[src/rtl/decode_control_pipe.sv]
// -----------------------------------------------------------------------------
// decode_control_pipe
//
// Decodes the ID-stage opcode into the MIPS control set. The control bits then
// travel through the ID/EX, EX/MEM and MEM/WB control registers.
//
// The block also does the following:
//   - detects load-use hazards and inserts a bubble for each one;
//   - honours a global stall, which freezes every stage;
//   - honours a branch flush, which squashes the ID instruction;
//   - counts bubbles from hazards and flushes in a saturating counter.
//
// Optional feature macro: DECODE_EXT_EN
//   When defined, addi (001000) and j (000010) decode, and ex_jump is a real
//   ID/EX register bit. When undefined, both opcodes are illegal and ex_jump
//   is tied to 0.
//
// Ports
//   clk, rst_n              rising-edge clock, asynchronous active-low reset
//   id_valid                ID instruction valid
//   id_opcode               instr[31:26]
//   id_rs, id_rt, id_rd     instr register fields
//   stall                   global freeze; every stage holds
//   flush                   branch taken; the ID instruction becomes a bubble
//   hazard_stall            comb; upstream holds PC and IF/ID while this is 1
//   illegal_op              comb; id_valid with an undecoded opcode
//   ex_ctrl                 ID/EX {RegDst,ALUSrc,ALUOp1,ALUOp0}
//   ex_dest                 ID/EX destination (rd if RegDst, else rt)
//   ex_jump                 ID/EX jump bit
//   mem_ctrl                EX/MEM {Branch,MemRead,MemWrite}
//   wb_ctrl                 MEM/WB {RegWrite,MemtoReg}
//   bubble_cnt              saturating count of hazard/flush bubbles
//
// Handshake: there is no ready/valid pair. id_valid qualifies the ID fields.
// While hazard_stall is 1, the ID instruction is not accepted and must be
// presented again. While stall is 1, nothing moves.
// -----------------------------------------------------------------------------
module decode_control_pipe #(
    parameter int REG_AW    = 5,
    parameter int ZERO_SKIP = 1,
    parameter int CNT_W     = 16
) (
    input  logic              clk,
    input  logic              rst_n,
    input  logic              id_valid,
    input  logic [5:0]        id_opcode,
    input  logic [REG_AW-1:0] id_rs,
    input  logic [REG_AW-1:0] id_rt,
    input  logic [REG_AW-1:0] id_rd,
    input  logic              stall,
    input  logic              flush,
    output logic              hazard_stall,
    output logic              illegal_op,
    output logic [3:0]        ex_ctrl,
    output logic [REG_AW-1:0] ex_dest,
    output logic              ex_jump,
    output logic [2:0]        mem_ctrl,
    output logic [1:0]        wb_ctrl,
    output logic [CNT_W-1:0]  bubble_cnt
);

    localparam logic [5:0] OP_R    = 6'b000000;
    localparam logic [5:0] OP_LW   = 6'b100011;
    localparam logic [5:0] OP_SW   = 6'b101011;
    localparam logic [5:0] OP_BEQ  = 6'b000100;
`ifdef DECODE_EXT_EN
    localparam logic [5:0] OP_ADDI = 6'b001000;
    localparam logic [5:0] OP_J    = 6'b000010;
`endif

    // Decoded control for the ID instruction.
    logic        w_regdst, w_alusrc, w_memtoreg, w_regwrite;
    logic        w_memread, w_memwrite, w_branch, w_aluop1, w_aluop0;
    logic        w_known;
`ifdef DECODE_EXT_EN
    logic        w_jump;
`endif

    // ID/EX registers
    logic [3:0]        r_idex_ex;
    logic [2:0]        r_idex_m;
    logic [1:0]        r_idex_wb;
    logic [REG_AW-1:0] r_idex_dest;
    logic [REG_AW-1:0] r_idex_rt;
`ifdef DECODE_EXT_EN
    logic              r_idex_jump;
`endif
    // EX/MEM registers
    logic [2:0]        r_exmem_m;
    logic [1:0]        r_exmem_wb;
    // MEM/WB register
    logic [1:0]        r_memwb_wb;
    logic [CNT_W-1:0]  r_bubble_cnt;

    logic              w_bubble;
    logic              w_count;
    logic              w_rt_hit;
    logic              w_zero_skip;

    always_comb begin
        w_regdst   = 1'b0;
        w_alusrc   = 1'b0;
        w_memtoreg = 1'b0;
        w_regwrite = 1'b0;
        w_memread  = 1'b0;
        w_memwrite = 1'b0;
        w_branch   = 1'b0;
        w_aluop1   = 1'b0;
        w_aluop0   = 1'b0;
        w_known    = 1'b1;
`ifdef DECODE_EXT_EN
        w_jump     = 1'b0;
`endif
        case (id_opcode)
            OP_R: begin
                w_regdst   = 1'b1;
                w_regwrite = 1'b1;
                w_aluop1   = 1'b1;
            end
            OP_LW: begin
                w_alusrc   = 1'b1;
                w_memtoreg = 1'b1;
                w_regwrite = 1'b1;
                w_memread  = 1'b1;
            end
            OP_SW: begin
                w_alusrc   = 1'b1;
                w_memwrite = 1'b1;
            end
            OP_BEQ: begin
                w_branch   = 1'b1;
                w_aluop0   = 1'b1;
            end
`ifdef DECODE_EXT_EN
            OP_ADDI: begin
                w_alusrc   = 1'b1;
                w_regwrite = 1'b1;
            end
            OP_J: begin
                w_jump     = 1'b1;
            end
`endif
            default: w_known = 1'b0;
        endcase
    end

    assign illegal_op = id_valid & ~w_known;

    // A load into register 0 never produces a value that anyone can use.
    // When ZERO_SKIP is set, such a load is not treated as a hazard.
    assign w_rt_hit     = (r_idex_rt == id_rs) | (r_idex_rt == id_rt);
    assign w_zero_skip  = (ZERO_SKIP != 0) && (r_idex_rt == '0);
    assign hazard_stall = id_valid & r_idex_m[1] & w_rt_hit & ~w_zero_skip;

    // A bubble enters ID/EX on flush, on a hazard, or when ID is empty.
    // Only flush and hazard bubbles are counted. When both happen together,
    // they count as one bubble.
    assign w_count  = flush | hazard_stall;
    assign w_bubble = w_count | ~id_valid;

    always_ff @(posedge clk or negedge rst_n) begin
        if (!rst_n) begin
            r_idex_ex    <= '0;
            r_idex_m     <= '0;
            r_idex_wb    <= '0;
            r_idex_dest  <= '0;
            r_idex_rt    <= '0;
            r_exmem_m    <= '0;
            r_exmem_wb   <= '0;
            r_memwb_wb   <= '0;
            r_bubble_cnt <= '0;
        end else if (!stall) begin
            if (w_bubble) begin
                r_idex_ex   <= '0;
                r_idex_m    <= '0;
                r_idex_wb   <= '0;
                r_idex_dest <= '0;
                r_idex_rt   <= '0;
            end else begin
                r_idex_ex   <= {w_regdst, w_alusrc, w_aluop1, w_aluop0};
                r_idex_m    <= {w_branch, w_memread, w_memwrite};
                r_idex_wb   <= {w_regwrite, w_memtoreg};
                r_idex_dest <= w_regdst ? id_rd : id_rt;
                r_idex_rt   <= id_rt;
            end
            if (w_count && (r_bubble_cnt != '1)) begin
                r_bubble_cnt <= r_bubble_cnt + 1'b1;
            end
            r_exmem_m  <= r_idex_m;
            r_exmem_wb <= r_idex_wb;
            r_memwb_wb <= r_exmem_wb;
        end
    end

`ifdef DECODE_EXT_EN
    always_ff @(posedge clk or negedge rst_n) begin
        if (!rst_n) begin
            r_idex_jump <= 1'b0;
        end else if (!stall) begin
            r_idex_jump <= w_bubble ? 1'b0 : w_jump;
        end
    end
    assign ex_jump = r_idex_jump;
`else
    assign ex_jump = 1'b0;
`endif

    assign ex_ctrl    = r_idex_ex;
    assign ex_dest    = r_idex_dest;
    assign mem_ctrl   = r_exmem_m;
    assign wb_ctrl    = r_memwb_wb;
    assign bubble_cnt = r_bubble_cnt;

endmodule

[config.mk]
export PLATFORM = asap7
export DESIGN_NAME = decode_control_pipe
export DESIGN_NICKNAME = d
export VERILOG_FILES = /design/src/rtl/decode_control_pipe.sv
export SDC_FILE = /design/constraint.sdc
export NUM_CORES = 1
export LEC_CHECK = 0
export ABC_AREA = 1
export ABC_CLOCK_PERIOD_IN_PS = 430
export BUFFER_PORTS_ARGS = -buffer_cell BUFx2_ASAP7_75t_R
export CORE_ASPECT_RATIO = 2
export CORE_UTILIZATION = 38
export CORNER = BC
export CTS_CLUSTER_DIAMETER = 25
export CTS_CLUSTER_SIZE = 16
export DETAILED_ROUTE_END_ITERATION = 8
export GPL_ROUTABILITY_DRIVEN = 1
export RECOVER_POWER = 25
export SYNTH_ARGS = -nofsm -noshare
export SYNTH_HDL_FRONTEND = slang
export SYNTH_SLANG_ARGS = --single-unit
[constraint.sdc]
# times in ps, capacitances in fF
create_clock -name clk -period 430 [get_ports clk]
set_clock_uncertainty 5 [all_clocks]
set_input_delay 64.5 -clock clk [delete_from_list [all_inputs] [get_ports clk]]
set_output_delay 64.5 -clock clk [all_outputs]
set_load 2 [all_outputs]
Yosys cells after proc, flatten, opt, wreduce, memory -nomap -nowiden. Index checks and enable logic that the tools add are counted.

Register bits after elaboration: 42. Output and inout bits: 33. Word-level logic and storage cells: 47.

$add $sub $neg: 1. Equal/unequal tests: 6. Mux-type cells: 13. Bitwise logic cells: 11. Reductions and logical operators: 7.

Operators with widths (count): 16-bit by 1-bit adder with 16-bit output, second input constant (1); 16-bit != test, second input constant (1); 5-bit 2-to-1 mux (3); 6-bit == test, second input constant (2); 5-bit == test (2); 1-bit 2-to-1 mux (7); 6-bit by 3-bit == test with 1-bit output, second input constant (1); 6-bit logical NOT (1); 5-bit logical NOT (1); 1-bit bitwise AND (4); 4-bit 2-to-1 mux (1); 1-bit NOT (4); 2-bit OR reduction (2); 4-bit OR reduction (1); 3-bit 2-to-1 mux (1); 1-bit bitwise OR (3); 2-bit 2-to-1 mux (1); 2-bit AND reduction (1); 1-bit logical AND (1).

Depth between registers and ports, before layout. Gate-level depths: netlist of run 1.

Depth after elaboration: 7. Gate-level depth with buffers: 9. Mapped depth without buffers: 9.

Worst setup path after synthesis of run 1. OpenSTA, ideal clock, no wires.

Path kind: register to register. From: reg r_bubble_cnt[0], in the netlist bubble_cnt[0]. To: reg r_bubble_cnt[9], in the netlist bubble_cnt[9]. Arrival time: 205.4 ps. Required time: 410.0 ps. Slack: 204.7 ps. Stages on the path, launching flop included: 10. Clock period less this slack: 225.3 ps. Cells stage by stage: DFFASRHQNx1 > NOR2x2 > NAND2x2 > NOR3x2 > NAND3x2 > NOR2x1 > AOI21x1 > BUFx6f > AOI21x1 > NOR2x2.

Word-level cells in the longest chain between the ends: 3.

Ends and longest elaborated chain: start, declared (RTL line 93) `logic [CNT_W-1:0] r_bubble_cnt;`; start signal, assigned (RTL line 187) `r_bubble_cnt <= r_bubble_cnt + 1'b1;`; branches (longest 3 deep; another with 16-bit by 1-bit adder with 16-bit output).

Parallel ways; which one is timed is not known. A chain may end at the register's enable or synchronous reset.

Worst setup path after layout of run 1.
From: reg r_idex_rt[4]. To: out hazard_stall.

Word-level cells in the longest chain between the ends: 4.

Ends and longest elaborated chain: start, declared (RTL line 84) `logic [REG_AW-1:0] r_idex_rt;`; start signal, assigned (RTL line 184) `r_idex_rt <= id_rt;`; 5-bit == test (RTL line 151) `assign w_rt_hit = (r_idex_rt == id_rs) | (r_idex_rt == id_rt);`; 1-bit bitwise OR (RTL line 151); 1-bit bitwise AND (RTL line 153) `assign hazard_stall = id_valid & r_idex_m[1] & w_rt_hit & ~w_zero_skip;`; 1-bit bitwise AND (*) (RTL line 153); end, declared (RTL line 52) `output logic hazard_stall,`.

Mark *: on every way between the ends. The rest lies on a longest branch, timed or not.

==> metrics.md, run 1 <==
| Metric | Value |
|---|---|
| Status | finished clean |
| Number of max-cap violations | 0 |
| GR Overflow Total | 0 |
| Multi-input logic area | 20.5 um^2 |
| R2R Path End | bubble_cnt[5]$_DFFE_PN0P_ |
| Cell count after synthesis | ~280 |
| Core Util, Final | 0.472 |
| Crit path max fanout | 4 |
| Area growth syn-to-layout | 20.2% |
| Syn Area/Cell | 0.141 um^2 |
| Largest net degree at the start of global routing | 39 |
| H-Tree Depth | 2 |
| Pwr Density | approximately 9900 mW/mm^2 |
| Port-buffer cells | 57 |
| Logic pwr share | 0.454 |
| Starting Density | 0.393 |
| Post-synth ARST share | 1.00 |
| CTS hold repair buffers | 0 |
| Row count | 52 |
| Skew-Pair Late Insertion Delay | ~42 ps |
| Share of layout cells above drive strength 1 | 0.290 |
| Leakage power | 0.0222 uW |
| Antenna Violating Nets Remaining | 0 |
| NetSw | 191 uW |
| Slew Limit Fails | 0 |
| Area share of the largest cell type after synthesis | 0.366 |
| Slowest CP cell | DFFASRHQNx1 |
| Startpoint types | flop |
| Dominant cells by area after synthesis | DFFASRHQNx1 (37%), NOR2x1 (6.5%), AOI21x1 (6.2%) |
| Worst Setup End Kind | primary output |
| Min Tclk post-route | 263 ps |
| Final instance area | 47.3 um^2 |
| Register area | 14.4 um^2 |
| WL final | 757 um |
| Worst endpoint required time | approximately 360 ps |
| Start point of the worst hold path | id_rd[2] |
| Worst slew margin | 0.553 |
| Final Wtd Congestion | 0.539 |
| Core Box Area | 100 um^2 |
| Post-route DRC | 0 |
| Die width | 9.19 um |
| Global-route wire length before repair | 1260 um |
| Hold endpoint | ex_dest[2]$_DFFE_PN0N_ |
| Peak supply drop | 1.64 mV |
| Highest clock rate | 3810 MHz |
| R2R Path Start | bubble_cnt[0]$_DFFE_PN0P_ |
| Syn. warnings | 1 |
| Die area | 151 um^2 |
| Number of global-route vias before repair | 2643 |
| Post-Layout Cell Count | 470 |
| Hold Slack | 30.4 ps |
| Via density | around 5.4 |
| Final Setup Violations | 0 |
| WP data arrival | 193 ps |
| Clock power frac | 0.219 |
| Top-Level Pins | about 60 |
| Crit-path max cell delay | around 56 ps |
| Num CTS Buffers | 5 |
| Sw Share | 0.408 |
| Final Hold Viols | 0 |
| Via count | roughly 2500 |
| Synthesized area | between 30 and 40 um^2 |
| Worst min path class | in -> reg |
| Antenna diode count | 0 |
| Post-CTS resize count | 0 |
| Register share of total power | 0.327 |
| Die height | 16.4 um |
| R2R Setup Slk | 172 ps |
| Synth Register Bits | 38 |
| Root buffer cell | BUFx4 |
| Placed Instances | between 400 and 500 |
| # Post-CTS Setup Buffers | 0 |
| Clock buffer depth | 2 |
| Crit Path Category | reg -> out |
| Overall routing resource usage | 0.0662 |
| Drt pass-1 iters | 2 |
| HPWL after DPL | 588 um |
| Post-Place Cell Area | 46.3 um^2 |
| Hold Crit Depth | 3 |
| Area leader, netlist | DFFASRHQNx1 |
| Final net count | a little under 400 |
| Worst Reg-to-Reg Cells | 8 |
| Worst-Margin Slew | 143 ps |
| Int Pwr | 276 uW |
| Sink Count | 38 |
| Number of fill cells | ~570 |
| Iter 0 DRT Violations | 62 |
| Netlist cell types | 31 |
| Setup TNS | 0 ps |
| Ys flop type | DFFASRHQNx1 |
| RSZ-0062 raised after global routing | false |
| CTS tree | built |
| Sequential fraction of the synthesis area | 0.366 |
| Average wire per standard cell | 1.61 um |
| Clk slew on worst S/H paths | 17 ps |
| Tcrit/Tclk final | 0.610 |
| Critical-path cell list | XNOR2x2 -> NOR2x1 -> NAND3x1 -> AOI21x1 -> BUFx2 |
-- metrics by stage --
step                      setup slack (ps)  total power [uW]
after floorplan                        205               330
after global placement                 158               368
after detailed placement               157               370
after CTS                              166               472
after global routing                   160               486
final                                  167               467
-- how the worst max path moves through the flow --
stage / start / to / slack, ps / cells past startpoint
final: r_idex_rt[4]$_DFFE_PN0N_ / hazard_stall / 167 / 5
after global routing: r_idex_rt[4]$_DFFE_PN0N_ / hazard_stall / 160 / 5
after CTS: r_idex_rt[4]$_DFFE_PN0N_ / hazard_stall / 166 / 5
after detailed placement: id_rt[4] / bubble_cnt[5]$_DFFE_PN0P_ / 157 / 8
after global placement: id_rt[4] / bubble_cnt[5]$_DFFE_PN0P_ / 158 / 8
after floorplan: bubble_cnt[0]$_DFFE_PN0P_ / bubble_cnt[9]$_DFFE_PN0P_ / 205 / 9
-- final cells by class --
type | count | share of cell area
Inverter | 51 | 0.0481
Tie cell | 39 | 0.0361
Clock buffer | 8 | 0.0210
Timing Repair Buffer | 59 | 0.0929
Multi-Input combinational cell | 171 | 0.433
Sequential cell | 38 | 0.305
Tap cell | 104 | 0.0642
-- power groups by stage --
stage / combinational (uW) / sequential (uW) / clock [uW]
2_1_floorplan: 176 / 153 / 0
3_3_place_gp: 212 / 155 / 0
3_5_place_dp: 214 / 156 / 0
4_1_cts: 214 / 153 / 105
5_1_grt: 223 / 154 / 109
6_report: 212 / 153 / 102
-- layer usage --
layer	vias up	routed length (um)	part of all wire	GRT usage
M7	-	0	0	0
M4	35	32	0.042	0.0155
M6	0	0	0	0
M1	1001	-	-	-
M3	93	429	0.57	0.157
M2	1402	260	0.34	0.122
M5	0	34	0.045	0.0250
-- cell families after synthesis --
family,Yosys count,share of synthesized area
AO/OA/AOI/OAI,57,0.168
XOR/XNOR,17,0.0693
buffers and inverters,67,0.111
flip-flops,38,0.366
other,2,0.00222
AND/OR/NAND/NOR,97,0.283
-- cell usage after synthesis (3+ instances only) --
library cell and instances:
NOR2x1 29, NOR3x1 15, INVx1 48, INVx2 3, OAI22x1 7, BUFx2 10, NAND2x1 17, XNOR2x2 9
OAI21x1 21, AOI21x1 21, NOR2x2 6, AO21x1 8, DFFASRHQNx1 38, NAND3x1 5, XOR2x2 8, AND3x1 7
AND2x2 6
-- critical path: cells and delay by family, from the launching register on --
kind                   cells  cell delay [ps]
buffers and inverters      1               20
XOR/XNOR                   1               31
flip-flops                 1               56
AO/OA/AOI/OAI              1               18
AND/OR/NAND/NOR            2               23
-- placed cells by master, fill, tap and decap left out, drive strengths merged, types with 2 or more instances in the layout --
cell,netlist,routed
AND3,7,7
NAND3,7,7
OAI21,21,21
XNOR2,9,9
XOR2,8,8
AO21,8,8
TIEHI,1,38
NOR2,35,35
AND2,6,6
AOI21,21,21
NAND2,19,19
OR5,2,2
OAI22,7,7
BUF,16,67
DFFASRHQN,38,38
INV,51,51
OR2,2,2
NOR3,16,16
-- state kept, by name, indices dropped and copies added, names as in the netlist --
name        cells
mem_ctrl        3
r_idex_rt       5
bubble_cnt     16
r_exmem_wb      1
r_idex_m        2
wb_ctrl         2
r_idex_wb       1
ex_ctrl         3
ex_dest         5
(Power assumes the default switching activity.)
==> inputs of run 2 (changes only) <==
ABC_CLOCK_PERIOD_IN_PS = 265   (was 430)
clock period = 265 ps   (was 430 ps; I/O delays follow)
==> metrics.md, run 2 (synthesis results as in run 1) <==
| Metric | Value |
|---|---|
| Status | finished clean |
| Peak supply drop | between 3 and 4 mV |
| Skew-Pair Late Insertion Delay | ~42 ps |
| Clk slew on worst S/H paths | 18 ps |
| Worst Setup End Kind | flop |
| Antenna diode count | 0 |
| Antenna Violating Nets Remaining | 0 |
| DR WL M4 | approximately 42 um |
| Post-Place Cell Area | 46.6 um^2 |
| H-Tree Depth | 2 |
| Tcrit/Tclk final | 0.888 |
| Root buffer cell | BUFx4 |
| R2R Setup Slk | 30 ps |
| Worst slew margin | 0.603 |
| Top-Level Pins | 59 |
| Num CTS Buffers | 5 |
| RSZ-0062 raised after global routing | false |
| Post-Layout Cell Count | 473 |
| Startpoint types | flop |
| Highest clock rate | 4250 MHz |
| Leakage power | 0.0225 uW |
| Slew Limit Fails | 0 |
| Final Hold Viols | 0 |
| Post-CTS resize count | 0 |
| Die area | 151 um^2 |
| Final Wtd Congestion | just over 0.5 |
| Final net count | 394 |
| Area growth syn-to-layout | 21.0% |
| Max reg flops | 16 |
| Overall routing resource usage | 0.0652 |
| Core Util, Final | 0.475 |
| WP data arrival | roughly 260 ps |
| Crit path max fanout | 12 |
| Crit Path Category | reg -> reg |
| Worst endpoint required time | 290 ps |
| Global-route wire length before repair | 1250 um |
| GR Overflow Total | 0 |
| Iter 0 DRT Violations | 25 |
| Commonest cells after routing, fill and taps aside | BUFx2 (58), INVx1 (48), DFFASRHQNx1 (38), TIEHIx1 (38), NOR2x1 (29) |
| M2 wire length | ~250 um |
| Pre-CTS setup slack | 31.7 ps |
| # Post-CTS Setup Buffers | 0 |
| Port-buffer cells | 57 |
| Row count | 52 |
| Share of layout cells above drive strength 1 | 0.295 |
| Setup TNS | 0 ps |
| M3 Wirelength | 437 um |
| Via count | between 2000 and 3000 |
| Final Setup Violations | 0 |
| Clock buffer depth | 2 |
| CTS hold repair buffers | 0 |
| Largest net degree at the start of global routing | 39 |
| Drt pass-1 iters | 2 |
| Placed Instances | 465 |
| Die height | 16.4 um |
| WL final | 755 um |
| Number of global-route vias before repair | 2617 |
| Commonest non-fill, non-tap cell in the layout | BUFx2 |
| Core Box Area | 100 um^2 |
| Worst-Margin Slew | 127 ps |
| Number of fill cells | 567 |
| PnR worst setup slack | 29.7 ps |
| R2R Path End | bubble_cnt[5]$_DFFE_PN0P_ |
| Number of max-cap violations | 0 |
| Via density | 5.37 |
| Average wire per standard cell | 1.60 um |
| Final instance area | between 40 and 50 um^2 |
| Min Tclk post-route | about 240 ps |
| Die width | slightly above 9 um |
| Worst min path class | in -> reg |
| CTS tree | built |
| Starting Density | 0.393 |
| Post-route DRC | 0 |
| CP endpoint | bubble_cnt[5]$_DFFE_PN0P_ |
| R2R Path Start | bubble_cnt[0]$_DFFE_PN0P_ |
| Pwr Density | between 15000 and 20000 mW/mm^2 |
| Worst Reg-to-Reg Cells | 9 |
| Beginning of the critical path | bubble_cnt[0]$_DFFE_PN0P_ |
| HPWL after DPL | between 500 and 600 um |
| Sink Count | 38 |
-- run 2: report_power, final --
part	total [uW]	internal (uW)	switching (uW)	leakage (uW)
clock network	167	92.3	74.4	0.000805
registers	247	211	36.4	0.00421
logic	347	146	201	0.0175
-- run 2: layer usage --
layer / track usage / share of wire / up-vias
M7: 0 / 0 / -
M6: 0 / 0 / 0
M3: 0.157 / 0.58 / 111
M5: 0.0236 / 0.040 / 0
M4: 0.0176 / 0.056 / 33
M1: - / - / 1007
M2: 0.116 / 0.32 / 1390
-- run 2: area by class of cell --
cell class | instances | area (um^2) | share of cell area
Clock buffer | 8 | 0.991 | 0.0208
Multi-Input combinational cell | 171 | 20.5 | 0.430
Tie cell | 39 | 1.71 | 0.0359
Sequential cell | 38 | 14.4 | 0.303
Inverter | 51 | 2.27 | 0.0478
Tap cell | 104 | 3.03 | 0.0637
Timing Repair Buffer | 62 | 4.71 | 0.0990
-- run 2: worst min-delay path by stage --
stage	start	to	slack (ps)	depth (start not counted)
4_1_cts	id_rd[3]	ex_dest[3]$_DFFE_PN0N_	4	3
3_3_place_gp	bubble_cnt[15]$_DFFE_PN0P_	bubble_cnt[15]$_DFFE_PN0P_	32	1
6_report	id_rd[1]	ex_dest[1]$_DFFE_PN0N_	5	3
2_1_floorplan	rst_n	bubble_cnt[0]$_DFFE_PN0P_	18	0
5_1_grt	id_rd[1]	ex_dest[1]$_DFFE_PN0N_	3	3
3_5_place_dp	bubble_cnt[15]$_DFFE_PN0P_	bubble_cnt[15]$_DFFE_PN0P_	32	1
-- run 2: stage by stage --
step                      hold slack (ps)  total power [uW]
after global routing                 3.37               790
after floorplan                      17.8               535
after global placement               32.0               599
final                                5.42               761
after CTS                            3.86               768
after detailed placement             32.1               601
-- run 2: critical path, cell delays in order (launching register included) --
cell and delay, ps:
DFFASRHQNx1 58, NOR2x2 24, NAND2x2 20, NOR3x2 16
NAND3x2 15, NOR2x1 11, AOI21x1 23, BUFx6f 24
AOI21x1 12, NOR2x2 9
==> inputs of run 3 (changes only) <==
ABC_CLOCK_PERIOD_IN_PS = 239   (was 265)
clock period = 239 ps   (was 265 ps; I/O delays follow)
==> metrics.md, run 3 (synthesis results as in run 1) <==
| Metric | Value |
|---|---|
| Final Wtd Congestion | roughly 0.54 |
| Drt pass-1 iters | 2 |
| Leakage power | 0.0231 uW |
| Core Box Area | 100 um^2 |
| Number of fill cells | 577 |
| Max reg flops | 16 |
| Largest net degree at the start of global routing | 39 |
| Placed Instances | 468 |
| RSZ-0062 raised after global routing | false |
| Global-route wire length before repair | 1240 um |
| Die height | 16.4 um |
| GR Overflow Total | 0 |
| Worst Setup End Kind | flop |
| Pwr Density | 17700 mW/mm^2 |
| Slowest CP cell | DFFASRHQNx1 |
| Worst endpoint required time | 263 ps |
| Status | finished clean |
| Root buffer cell | BUFx4 |
| Commonest non-fill, non-tap cell in the layout | BUFx2 |
| Antenna Violating Nets Remaining | 0 |
| Die area | roughly 150 um^2 |
| H-Tree Depth | 2 |
| Num CTS Buffers | 5 |
| WP data arrival | 246 ps |
| Crit path max fanout | 16 |
| Setup TNS | 0 ps |
| Skew-Pair Late Insertion Delay | around 42 ps |
| Worst slew margin | 0.593 |
| Clock buffer depth | 2 |
| CTS tree | built |
| HPWL after DPL | 581 um |
| Top-Level Pins | 59 |
| Tcrit/Tclk final | 0.931 |
| Crit-path max cell delay | 58 ps |
| Clk slew on worst S/H paths | 18 ps |
| Port-buffer cells | 57 |
| Number of max-cap violations | 0 |
| Final Hold Viols | 0 |
| Average wire per standard cell | between 1.5 and 2 um |
| Post-route DRC | 0 |
| Delay-heaviest family, CP | simple AND/OR/NAND/NOR gates |
| Final Setup Violations | 0 |
| Row count | 52 |
| Worst min path class | in -> reg |
| WL final | 754 um |
| Startpoint types | flop |
| Slew Limit Fails | 0 |
| Share of layout cells above drive strength 1 | 0.307 |
| Post-Layout Cell Count | 479 |
| Pre-CTS setup slack | 19.6 ps |
| Peak supply drop | 2.97 mV |
| Via count | 2588 |
| Antenna diode count | 0 |
| Number of global-route vias before repair | 2543 |
| CP bufs+invs | 1 |
| Final net count | 400 |
| Via density | 5.40 |
| Crit Path Category | reg -> reg |
| Die width | 9.19 um |
| Sink Count | 38 |
| Min Tclk post-route | 222 ps |
| Highest clock rate | 4490 MHz |
| Overall routing resource usage | 0.0649 |
| Worst-Margin Slew | 130 ps |
| Critical-path cell list | NOR2x2 -> NAND2x2 -> NOR3x2 -> NAND3x2 -> NOR2x1 -> AOI21x1 -> BUFx6f -> NAND2x1 -> OAI21x1 |
| Iter 0 DRT Violations | 24 |
| PnR worst setup slack | 16.5 ps |
| Post-CTS resize count | 0 |
| Core Util, Final | 0.481 |
| Area growth syn-to-layout | 22.4% |
| Starting Density | 0.393 |
| Commonest cells after routing, fill and taps aside | BUFx2 (59), INVx1 (48), DFFASRHQNx1 (38), TIEHIx1 (38), NOR2x1 (29) |
run 3: cell count changes in the layout (fill, tap and decap cells not counted), sizes merged:
cell  before  now
INV       51   52
BUF       70   75
run 3: per-stage QoR:
step	hold WS [ps]	cell area (um^2)	power [uW]
after CTS	0.123	47.9	857
after floorplan	13.9	40.9	593
after detailed placement	33.2	46.9	672
after global routing	0.751	48.1	882
after global placement	32.2	46.9	669
final	1.57	48.1	850
run 3: repair_timing:
action,in CTS,in global routing
endpoints found under the setup margin,0,1
setup buffers,0,1
hold endpoints to repair,0,2
hold buffers,0,2
run 3: worst min-delay path: stages:
cell     delay [ps]
BUFx2            11
OAI21x1           9
OAI21x1           6
run 3: final timing paths:
| kind | from | endpoint | slack [ps] | depth (start not counted) |
|---|---|---|---|---|
| min in group asynchronous | rst_n | bubble_cnt[9]$_DFFE_PN0P_ | 10 | 1 |
| setup / recovery | bubble_cnt[0]$_DFFE_PN0P_ | bubble_cnt[15]$_DFFE_PN0P_ | 17 | 9 |
| hold / removal | id_rd[2] | ex_dest[2]$_DFFE_PN0N_ | 2 | 3 |
| max in group asynchronous | rst_n | wb_ctrl[0]$_DFFE_PN0N_ | 192 | 1 |
| hold reg to reg | bubble_cnt[15]$_DFFE_PN0P_ | bubble_cnt[15]$_DFFE_PN0P_ | 34 | 1 |
| setup reg to reg | bubble_cnt[0]$_DFFE_PN0P_ | bubble_cnt[15]$_DFFE_PN0P_ | 17 | 9 |
run 3: power by group:
group	internal, uW	switching [uW]
Combinational	167	226
Clock	99.6	87.0
Sequential	233	37.4
run 3: cell type report:
cell class / instances / area (um^2) / area share
Multi-Input combinational cell: 171 / 20.5 / 0.425
Timing Repair Buffer: 68 / 5.26 / 0.109
Inverter: 51 / 2.27 / 0.0472
Clock inverter: 1 / 0.0875 / 0.00182
Tap cell: 104 / 3.03 / 0.0630
Sequential cell: 38 / 14.4 / 0.299
Clock buffer: 7 / 0.919 / 0.0191
Tie cell: 39 / 1.71 / 0.0354
run 3: metal layers:
layer,vias up,wire (um),track usage
M7,-,0,0
M5,0,35,0.0244
M4,35,39,0.0158
M1,1019,-,-
M2,1430,254,0.123
M3,104,424,0.150
M6,0,0,0
